File: src/rtl/output_arbiter_pkg.sv
// Shared port codes, FSM encodings and helpers for the router output-port arbiter.
// Crossbar select codes keep NO_PORT distinct from every port so the crossbar falls back to its idle default.
package output_arbiter_pkg;

   localparam int SEL_W     = 3;
   localparam int PKT_LEN_W = 8;

   localparam logic [SEL_W-1:0] NO_PORT = 3'b000;
   localparam logic [SEL_W-1:0] E_PORT  = 3'b001;
   localparam logic [SEL_W-1:0] S_PORT  = 3'b010;
   localparam logic [SEL_W-1:0] L_PORT  = 3'b100;

   typedef enum logic [1:0] {
      IDLE  = 2'd0,
      GNT_E = 2'd1,
      GNT_S = 2'd2,
      GNT_L = 2'd3
   } arb_state_e;

   // Port index, also the round-robin pointer encoding (E -> S -> L -> E).
   typedef enum logic [1:0] {
      PID_E = 2'd0,
      PID_S = 2'd1,
      PID_L = 2'd2
   } port_id_e;

   function automatic arb_state_e gnt_state(input logic [1:0] port);
      arb_state_e st;
      case (port)
         PID_E:   st = GNT_E;
         PID_S:   st = GNT_S;
         default: st = GNT_L;
      endcase
      return st;
   endfunction

endpackage

File: src/rtl/output_arbiter_rr_pick.sv
// Combinational 3-request round-robin picker: the winner is the first requester after 'last'.
module rr_pick
   import output_arbiter_pkg::*;
(
   input  logic [2:0] req,
   input  logic [1:0] last,
   output logic [1:0] winner,
   output logic       any
);

   always_comb begin
      winner = PID_E;
      any    = |req;
      case (last)
         PID_E: begin
            if (req[PID_S])      winner = PID_S;
            else if (req[PID_L]) winner = PID_L;
            else                 winner = PID_E;
         end
         PID_S: begin
            if (req[PID_L])      winner = PID_L;
            else if (req[PID_E]) winner = PID_E;
            else                 winner = PID_S;
         end
         default: begin
            if (req[PID_E])      winner = PID_E;
            else if (req[PID_S]) winner = PID_S;
            else                 winner = PID_L;
         end
      endcase
   end

endmodule

File: src/rtl/output_arbiter.sv
// Output-port arbiter: round-robin among E/S/L input FIFOs, optional wormhole packet locking.
// ARB_PKT_LOCK_EN defined: a grant is held until the tail flit; undefined: every flit re-arbitrates.
//
//   state | meaning
//   IDLE  | no owner, sel_out = NO_PORT, waiting for any request
//   GNT_E | east FIFO owns the output, flits pop while E_req & ready_in
//   GNT_S | south FIFO owns the output
//   GNT_L | local FIFO owns the output
module output_arbiter
   import output_arbiter_pkg::*;
(
   input  logic             clk,
   input  logic             rst,
   input  logic             E_req,
   input  logic             S_req,
   input  logic             L_req,
   input  logic             E_tail,
   input  logic             S_tail,
   input  logic             L_tail,
   input  logic             ready_in,
   output logic [SEL_W-1:0] sel_out,
   output logic             E_grant,
   output logic             S_grant,
   output logic             L_grant,
   output logic             valid_out
);

   arb_state_e           state;
   arb_state_e           state_nxt;
   logic [1:0]           last_gnt;
   logic [1:0]           last_gnt_nxt;
   logic [PKT_LEN_W-1:0] pkt_len;
   logic [PKT_LEN_W-1:0] pkt_len_nxt;

   logic [2:0] req_vec;
   logic [1:0] cur_port;
   logic       cur_req;
   logic       cur_tail;
   logic       xfer;
   logic       release_port;
   logic [1:0] pick_last;
   logic [1:0] winner;
   logic       any_req;

   assign req_vec = {L_req, S_req, E_req};

   // A tail hand-off arbitrates starting after the current owner, so it is eligible last.
   assign pick_last = (state == IDLE) ? last_gnt : cur_port;

   rr_pick u_rr_pick (
      .req    (req_vec),
      .last   (pick_last),
      .winner (winner),
      .any    (any_req)
   );

`ifdef ARB_PKT_LOCK_EN
   assign release_port = cur_tail;
`else
   logic unused_tail;
   assign unused_tail  = cur_tail;
   assign release_port = 1'b1;
`endif

   always_ff @(posedge clk or negedge rst) begin
      if (!rst) begin
         state    <= IDLE;
         last_gnt <= PID_L;
         pkt_len  <= '0;
      end else begin
         state    <= state_nxt;
         last_gnt <= last_gnt_nxt;
         pkt_len  <= pkt_len_nxt;
      end
   end

   always_comb begin
      state_nxt    = state;
      last_gnt_nxt = last_gnt;
      pkt_len_nxt  = pkt_len;
      if (state == IDLE) begin
         if (any_req) begin
            state_nxt   = gnt_state(winner);
            pkt_len_nxt = '0;
         end
      end else if (xfer) begin
         pkt_len_nxt = (pkt_len == {PKT_LEN_W{1'b1}}) ? pkt_len : pkt_len + 1'b1;
         if (release_port) begin
            last_gnt_nxt = cur_port;
            if (any_req) begin
               state_nxt   = gnt_state(winner);
               pkt_len_nxt = '0;
            end else begin
               state_nxt = IDLE;
            end
         end
      end
   end

   always_comb begin
      sel_out  = NO_PORT;
      cur_port = PID_E;
      cur_req  = 1'b0;
      cur_tail = 1'b0;
      case (state)
         GNT_E: begin
            sel_out  = E_PORT;
            cur_port = PID_E;
            cur_req  = E_req;
            cur_tail = E_tail;
         end
         GNT_S: begin
            sel_out  = S_PORT;
            cur_port = PID_S;
            cur_req  = S_req;
            cur_tail = S_tail;
         end
         GNT_L: begin
            sel_out  = L_PORT;
            cur_port = PID_L;
            cur_req  = L_req;
            cur_tail = L_tail;
         end
         default: begin
            sel_out  = NO_PORT;
            cur_port = PID_E;
            cur_req  = 1'b0;
            cur_tail = 1'b0;
         end
      endcase
      xfer      = (state != IDLE) && cur_req && ready_in;
      valid_out = xfer;
      E_grant   = xfer && (state == GNT_E);
      S_grant   = xfer && (state == GNT_S);
      L_grant   = xfer && (state == GNT_L);
   end

endmodule

File: config.mk
export PLATFORM = ihp-sg13g2
export DESIGN_NAME = output_arbiter
export DESIGN_NICKNAME = d
export VERILOG_FILES = /design/src/rtl/output_arbiter_pkg.sv /design/src/rtl/output_arbiter_rr_pick.sv /design/src/rtl/output_arbiter.sv
export SDC_FILE = /design/constraint.sdc
export NUM_CORES = 1
export LEC_CHECK = 0
export ABC_AREA = 1
export BUFFER_PORTS_ARGS = -buffer_cell sg13g2_buf_2
export CORE_AREA = 35 35 98 101
export DETAILED_ROUTE_END_ITERATION = 12
export DIE_AREA = 0 0 133 136
export PLACE_DENSITY = 0.35
export SLEW_MARGIN = 0
export SYNTH_ARGS = -nofsm -noshare
export SYNTH_HDL_FRONTEND = slang
export SYNTH_SLANG_ARGS = --single-unit
File: constraint.sdc
create_clock -name clk -period 1.3 [get_ports clk]
set_input_delay 0.13 -clock clk [delete_from_list [all_inputs] [get_ports clk]]
set_output_delay 0.13 -clock clk [all_outputs]
set_load 0.005 [all_outputs]
## Word-level counts from Yosys, hierarchy flattened

Index checks and enable logic that the tools add are counted.

- Output and inout bits: 7
- Bits of input ports: 9
- Register bits after elaboration: 4
- Word-level logic and storage cells: 38

- Reductions and logical operators: 13
- Equal/unequal tests: 6
- Bitwise gates (word level): 1
- Multiplexer cells: 16

Operators with widths:

| kind | count |
|---|---|
| 2-to-1 mux 2 bit | 10 |
| case mux 2 bit (2 select lines) | 3 |
| case mux 3 bit (3 select lines) | 1 |
| equality test 2 x 1 -> 1 bit, second input constant | 3 |
| logical NOT 2 bit | 3 |
| logical AND 1 bit | 5 |
| equality test 2 bit, second input constant | 2 |
| AND reduction 2 bit | 2 |
| nonzero test 2 bit | 2 |
| case mux 1 bit (3 select lines) | 1 |
| OR reduction 3 bit | 1 |
| != test 2 bit, second input constant | 1 |
| 2-to-1 mux 1 bit | 1 |
| inverter 1 bit | 1 |

## Longest topological paths before layout

Gate-level depths: netlist of the first run.

- Depth in word-level cells: 10
- Mapped depth: 9

## Hierarchy

A second synthesis of the first run with hierarchy kept.

- Cell total of the unflattened synthesis: 53
- Area total of the unflattened synthesis: 616.9 µm²

Modules (own cells, without submodules):

| module | cells each | instances | area an instance (µm²) |
|---|---|---|---|
| output_arbiter | 40 | 1 | 491.7 |
| rr_pick | 13 | 1 | 125.2 |

## Worst setup path after synthesis of the first run

No wires, ideal clock.

- Kind: reg-to-reg
- From: register state[1]
- To: register state[1]
- Period minus slack after synthesis: 0.823 ns
- Arrival time: 0.706 ns
- Path slack: 0.477 ns
- Data required time: 1.183 ns
- Buffers on the path: 0
- Cell stages (with the launch flop): 9
- Setup time: 0.117 ns
- Path through: dfrbpq_1 -> nand2_2 -> inv_2 -> nand2_1 -> nand3_1 -> nand2_2 -> o21ai_1 -> nand2_1 -> nand2_1

- Cells in the longest elaborated chain, start to end: 10
- Elaborated cells between the ends (all ways): 23
- Classes of those cells: eq/ne (6); mux (9); reduce/logical (8)

RTL lines:

| item | line | text |
|---|---|---|
| start, declared | output_arbiter.sv:28 | `arb_state_e state;` |
| start signal, assigned | output_arbiter.sv:71 | `state <= state_nxt;` |
| equality test 2 bit | output_arbiter.sv:105 | `case (state)` |
| case mux 2 bit (2 select lines) | output_arbiter.sv:105 |  |
| 2-to-1 mux 2 bit | output_arbiter.sv:48 | `assign pick_last = (state == IDLE) ? last_gnt : cur_port;` |
| equality test 2 x 1 -> 1 bit or logical NOT 2 bit (tied branches) | output_arbiter_rr_pick.sv:14 | `case (last)` |
| case mux 2 bit (2 select lines) | output_arbiter_rr_pick.sv:14 |  |
| equality test 2 x 1 -> 1 bit or logical NOT 2 bit (tied branches) | output_arbiter_pkg.sv:29 | `case (port)` |
| case mux 2 bit (2 select lines) | output_arbiter_pkg.sv:29 |  |
| 2-to-1 mux 2 bit | output_arbiter.sv:90 | `if (any_req) begin` |
| 2-to-1 mux 2 bit | output_arbiter.sv:86 | `end else if (xfer) begin` |
| 2-to-1 mux 2 bit | output_arbiter.sv:81 | `if (state == IDLE) begin` |

Several ways; a longest one is shown, not always the timed one. The select of a mux whose other input is x is not followed.
A chain may end at the register's enable or synchronous reset.

## Worst setup path after layout of the first run

- From: register state[1]
- To: output L_grant

- Cells in the longest elaborated chain, start to end: 5
- Elaborated cells between the ends (all ways): 8
- Classes of those cells: eq/ne (3); mux (1); reduce/logical (4)

RTL lines:

| item | line | text |
|---|---|---|
| equality test 2 bit, or another cell as far along | output_arbiter.sv:105, output_arbiter.sv:135 |  |
| case mux 1 bit (3 select lines) | output_arbiter.sv:105 |  |
| logical AND 1 bit (2 in a row) | output_arbiter.sv:131 | `xfer = (state != IDLE) && cur_req && ready_in;` |
| logical AND 1 bit * | output_arbiter.sv:135 | `L_grant = xfer && (state == GNT_L);` |
| end, declared | output_arbiter.sv:24 | `output logic L_grant,` |

Mark *: on every way between the ends. The rest lies on a longest branch, timed or not.

==> impl_metrics.json, run 1 <==
{
  "cts_buffers": 3,
  "post_cts_resized": 0,
  "dp_hpwl_um": 1320,
  "synth.distinct_cells": 15,
  "drive_gt1_share_pct": 33.3,
  "ys_ff_latch": 4,
  "skew_ps": 0.349,
  "clock_sinks": 4,
  "wl_metal3_um": 823,
  "fin_crit_ps": 1060,
  "die_x_um": 133,
  "syn_area_um2": 572,
  "io_pins": 16,
  "synthCells": 50,
  "grtUsageTotal_pct": 1.13,
  "cp-start-kind": "flip-flop",
  "drc": 0,
  "fp.dieH_um": 136,
  "clock_path_buffers": 2,
  "first_global_vias": 350,
  "rr_endpoint": "last_gnt[0]",
  "drt_first_pass_iters": 3,
  "p_clk_share_pct": 11.0,
  "globalplace.congestion": 0.508,
  "endpoint_kind": "primary output",
  "synth.area.top_cells": "dfrbpq_1, nand2_1, nor2_1",
  "postCtsSetupBuffers": 0,
  "tap_cells": 0,
  "synth.most_common_cell": "nand2_1",
  "clk_latency_ps": 130,
  "post_drt_wl_per_cell_um": 22.0,
  "finalHoldViolCount": 0,
  "rsz0062_at_grt": "false",
  "finalPower_uw": 657,
  "power_density_nw_per_um2": 919,
  "worstMarginPinSlew_ps": 137,
  "synth_nets": 59,
  "ys_seq_area_share_pct": 34.3,
  "slew_headroom_pct": 94.5,
  "cts_hold_buf": 0,
  "htree_num_levels": 1,
  "die_area_um2": 18100,
  "cellLeakagePower_nw": 191,
  "clk_pin_slew_worst_paths_ps": 30,
  "crit-reg2reg-launch": "state[1]",
  "grt_overflow": 0,
  "timing.final.crit_share_pct": 81.4,
  "tns_ps": 0,
  "antenna_cells": 0,
  "start_util_pct": 15.0,
  "drv_fanout": 0,
  "grt_pass1_wl_um": 2120,
  "yosys_warnings": 1,
  "drv_cap": 0,
  "grt_max_degree": 8,
  "rrSetupSlack_ps": 360,
  "wirelength_um": 1450,
  "viasPerCell": 5.06,
  "synth_top_area_share_pct": 34.3,
  "hold_path_class": "input pin to async pin",
  "synth_top_flop_cell": "dfrbpq_1",
  "worstSetupPathType": "flip-flop to primary output",
  "rows": 16,
  "switching_share_pct": 36.5,
  "wl_metal4_um": 0,
  "yosys.area.top_type": "dfrbpq_1",
  "ir_drop_mv": 2.88,
  "nNetsFinal": 77,
  "antenna_found_initial": 0,
  "status": "completed",
  "syn_to_final_growth_pct": 25.1,
  "num_vias": 334,
  "cp.arrival_ps": 930,
  "synth.avg_cell_area_um2": 11.4,
  "r2r_cells": 7,
  "drv_slew": 0,
  "seqPwrFrac_pct": 41.9,
  "finalSetupViolCount": 0,
  "p_switching_uw": 240,
  "io_buffers": 12,
  "synth_common_cells": "nand2_1, nor2_1, inv_1",
  "crit_fanout": 7,
  "maxClockFrequency_mhz": 945,
  "worstPathRequired_ps": 1170,
  "ant_nets": 0,
  "p_int_uw": 417,
  "p_comb_share_pct": 47.1,
  "first_iter_violations": 6,
  "floorplan.core_area_um2": 3800,
  "cts_root_buffer": "buf_2",
  "wl_metal2_um": 627,
  "cts_tree": "built"
}
## cell families after synthesis
group / count (synthesis) / synth area share, %
AND/OR/NAND/NOR: 34 / 49.2
buffers and inverters: 7 / 7.94
AO/OA/AOI/OAI: 5 / 8.57
flip-flops: 4 / 34.3
## through the flow
stage | setup WS (ps) | area, um2 | std cells | utilization (%) | hold WS (ps)
after CTS | 208 | 715 | 66 | 18.8 | 192
after floorplan | 477 | 572 | 50 | - | 227
after detailed placement | 344 | 688 | 63 | 18.1 | 318
final | 242 | 715 | 66 | 18.8 | 194
after global placement | 329 | 688 | 63 | 18.1 | 321
after global routing | 139 | 715 | 66 | 18.8 | 187
## layout by cell type (no fill, tap or decap)
| cell type | netlist | final |
|---|---|---|
| inv_4 | 1 | 1 |
| buf_2 | 0 | 15 |
| nor2b_1 | 2 | 2 |
| nand3_1 | 4 | 4 |
| nor2_2 | 2 | 2 |
| inv_2 | 1 | 1 |
| nor3_1 | 2 | 2 |
| o21ai_1 | 1 | 1 |
| nor2_1 | 7 | 7 |
| nand2_2 | 3 | 3 |
| buf_1 | 0 | 1 |
| a21o_1 | 1 | 1 |
| nand2b_1 | 1 | 1 |
| dfrbpq_1 | 4 | 4 |
| a21oi_1 | 3 | 3 |
| inv_1 | 5 | 5 |
| nand2_1 | 13 | 13 |
## power by group through the flow
stage	combinational, mW	sequential (mW)	clock, mW
after floorplan	0.206	0.271	0
after global placement	0.324	0.280	0
after detailed placement	0.323	0.278	0
after CTS	0.325	0.277	0.0745
after global routing	0.357	0.281	0.0831
final	0.309	0.275	0.0725
## flip-flops by register name, summed over array words and instances, names as in the netlist
name	count
last_gnt	2
state	2
## area by class of cell
class	count	area, um2
clock buffers	3	27.2
fillers	299	3090
inverters	7	45.4
multi-input cells	39	330
flip-flops and latches	4	196
repair buffers	13	116
## critical path: stages (launching register included)
cell,delay [ps]
dfrbpq_1,250
nand2_2,90
inv_2,50
nand2_1,50
nand3_1,50
nand2_2,100
nor2_1,100
buf_2,100
## per-layer routing
metal / vias to the layer above / track usage (%) / share of wire (%)
Metal5: - / 0 / 0
Metal4: 0 / 0 / 0
Metal3: 0 / 2.27 / 57
Metal1: 191 / - / -
Metal2: 143 / 2.26 / 43
## worst max path at each step
stage / startpoint / end / slack [ps] / cells after the start
2_1_floorplan: state[1] / state[1] / 480 / 8
3_3_place_gp: state[1] / last_gnt[0] / 330 / 7
3_5_place_dp: state[1] / last_gnt[0] / 340 / 7
4_1_cts: state[1] / L_grant / 210 / 7
5_1_grt: state[1] / L_grant / 140 / 7
6_report: state[1] / L_grant / 240 / 7
(Power assumes the default switching activity.)
==> run 2, diff against run 1 <==
==> constraint.sdc (replaced) <==
create_clock -name clk -period 1.1 [get_ports clk]
set_input_delay 0.11 -clock clk [delete_from_list [all_inputs] [get_ports clk]]
set_output_delay 0.11 -clock clk [all_outputs]
set_load 0.005 [all_outputs]
==> run 2 against run 1 <==
  * Worst setup slack got worse by 150 ps
  * Clock power is 21% higher
  * Largest cell class unchanged
  * Highest routed layer unchanged
  * Sequential cell count did not move
  * Total power increased by 21%
==> impl_metrics.json, run 2 (synthesized netlist as in run 1, its figures left out) <==
{
  "status": "completed",
  "fin_util_pct": 19.3,
  "rows": 16,
  "skew_ps": 2.07,
  "wl_metal2_um": 626,
  "setup_slack_ps": 93.2,
  "io_pins": 16,
  "drt_first_pass_iters": 2,
  "crit_fanout": 7,
  "timing.final.crit_share_pct": 91.5,
  "cp-endpoint": "L_grant",
  "hold_path_class": "input pin to async pin",
  "rr_endpoint": "state[1]",
  "syn_to_final_growth_pct": 28.3,
  "start_util_pct": 15.0,
  "antenna_found_initial": 0,
  "cts_tree": "built",
  "r2r_cells": 9,
  "ant_nets": 0,
  "crit-reg2reg-launch": "state[1]",
  "clock_sinks": 4,
  "globalplace.congestion": 0.503,
  "cts_hold_buf": 0,
  "antenna_cells": 0,
  "drv_fanout": 0,
  "place_area_um2": 688,
  "reg_top3": "last_gnt x2, state x2",
  "layout_common_cells": "buf_2, nand2_1, nor2_1",
  "fp.dieH_um": 136,
  "finalHoldViolCount": 0,
  "final_common_cell": "buf_2",
  "endpoint_kind": "primary output",
  "rrSetupSlack_ps": 170,
  "viasPerCell": 4.91,
  "ir_drop_mv": 5.05,
  "first_global_vias": 350,
  "finalPower_uw": 797,
  "final_area_um2": 733,
  "tns_ps": 0,
  "cts_root_buffer": "buf_2",
  "floorplan.core_area_um2": 3800,
  "finalSetupViolCount": 0,
  "worstSetupPathType": "flip-flop to primary output",
  "htree_num_levels": 1,
  "dp_hpwl_um": 1300,
  "grtUsageTotal_pct": 1.14,
  "clock_path_buffers": 2,
  "io_buffers": 12,
  "clk_pin_slew_worst_paths_ps": 30,
  "drv_cap": 0,
  "cellLeakagePower_nw": 191,
  "clk_latency_ps": 130,
  "cp.arrival_ps": 900,
  "startpoint": "state[1]",
  "slew_headroom_pct": 95.3,
  "power_density_nw_per_um2": 1090,
  "cts_buffers": 3,
  "drive_gt1_share_pct": 35.3,
  "worstPathRequired_ps": 990,
  "worstMarginPinSlew_ps": 117,
  "pre_cts_ws_ps": 146,
  "post_drt_wl_per_cell_um": 21.6,
  "first_iter_violations": 2,
  "tap_cells": 0,
  "grt_overflow": 0,
  "rsz0062_at_grt": "false",
  "num_vias": 334,
  "fin_crit_ps": 1010,
  "wl_metal3_um": 845,
  "drv_slew": 0,
  "drc": 0,
  "maxClockFrequency_mhz": 993,
  "die_x_um": 133,
  "cp-start-kind": "flip-flop",
  "die_area_um2": 18100,
  "grt_pass1_wl_um": 2120,
  "wl_metal4_um": 0,
  "wirelength_um": 1470,
  "nNetsFinal": 79,
  "grt_max_degree": 8
}
run 2: changes by cell type in the layout (fill, tap and decap cells not counted), sizes merged:
| cell | before | now |
|---|---|---|
| buf | 16 | 18 |
run 2: final cells by class:
type,instances,area [um2]
clock buffer,3,27.2
fill,297,3070
sequential,4,200
multi-input combinational,39,330
timing repair buffer,15,131
inverter,7,45.4
run 2: worst max-delay path: stages, from the launching register on:
cell and delay [ps]:
dfrbpq_2 220, nand2_2 80, inv_2 50, nand2_1 50
nand3_1 50, nand2_2 110, nor2_1 100, buf_2 100
run 2: what timing repair did:
action | in CTS | in global routing
endpoints found under the setup margin | 0 | 3
gates resized for setup | 0 | 2
setup buffers | 0 | 2
run 2: how the worst min path moves through the flow:
stage | cells past startpoint | startpoint | end | slack (ps)
2_1_floorplan | 0 | rst | last_gnt[0] | 210
3_3_place_gp | 1 | rst | last_gnt[0] | 310
3_5_place_dp | 1 | rst | last_gnt[0] | 310
4_1_cts | 1 | rst | last_gnt[0] | 170
5_1_grt | 1 | rst | last_gnt[0] | 170
6_report | 1 | rst | last_gnt[0] | 170
run 2: routing by layer:
metal / track usage, % / share of wire, %
Metal2: 2.08 / 43
Metal3: 2.42 / 57
Metal4: 0 / 0
Metal5: 0 / 0
run 2: per-stage QoR:
step,std cells,hold WS [ps]
floorplan,50,207
global placement,63,313
detailed placement,63,312
CTS,66,169
global route,68,169
finish,68,169
run 2: power by group:
group	switching (mW)	internal (mW)	total, mW
registers	0.0443	0.288	0.333
clock network	0.0342	0.0531	0.0875
logic	0.211	0.166	0.377
total	0.289	0.508	0.797
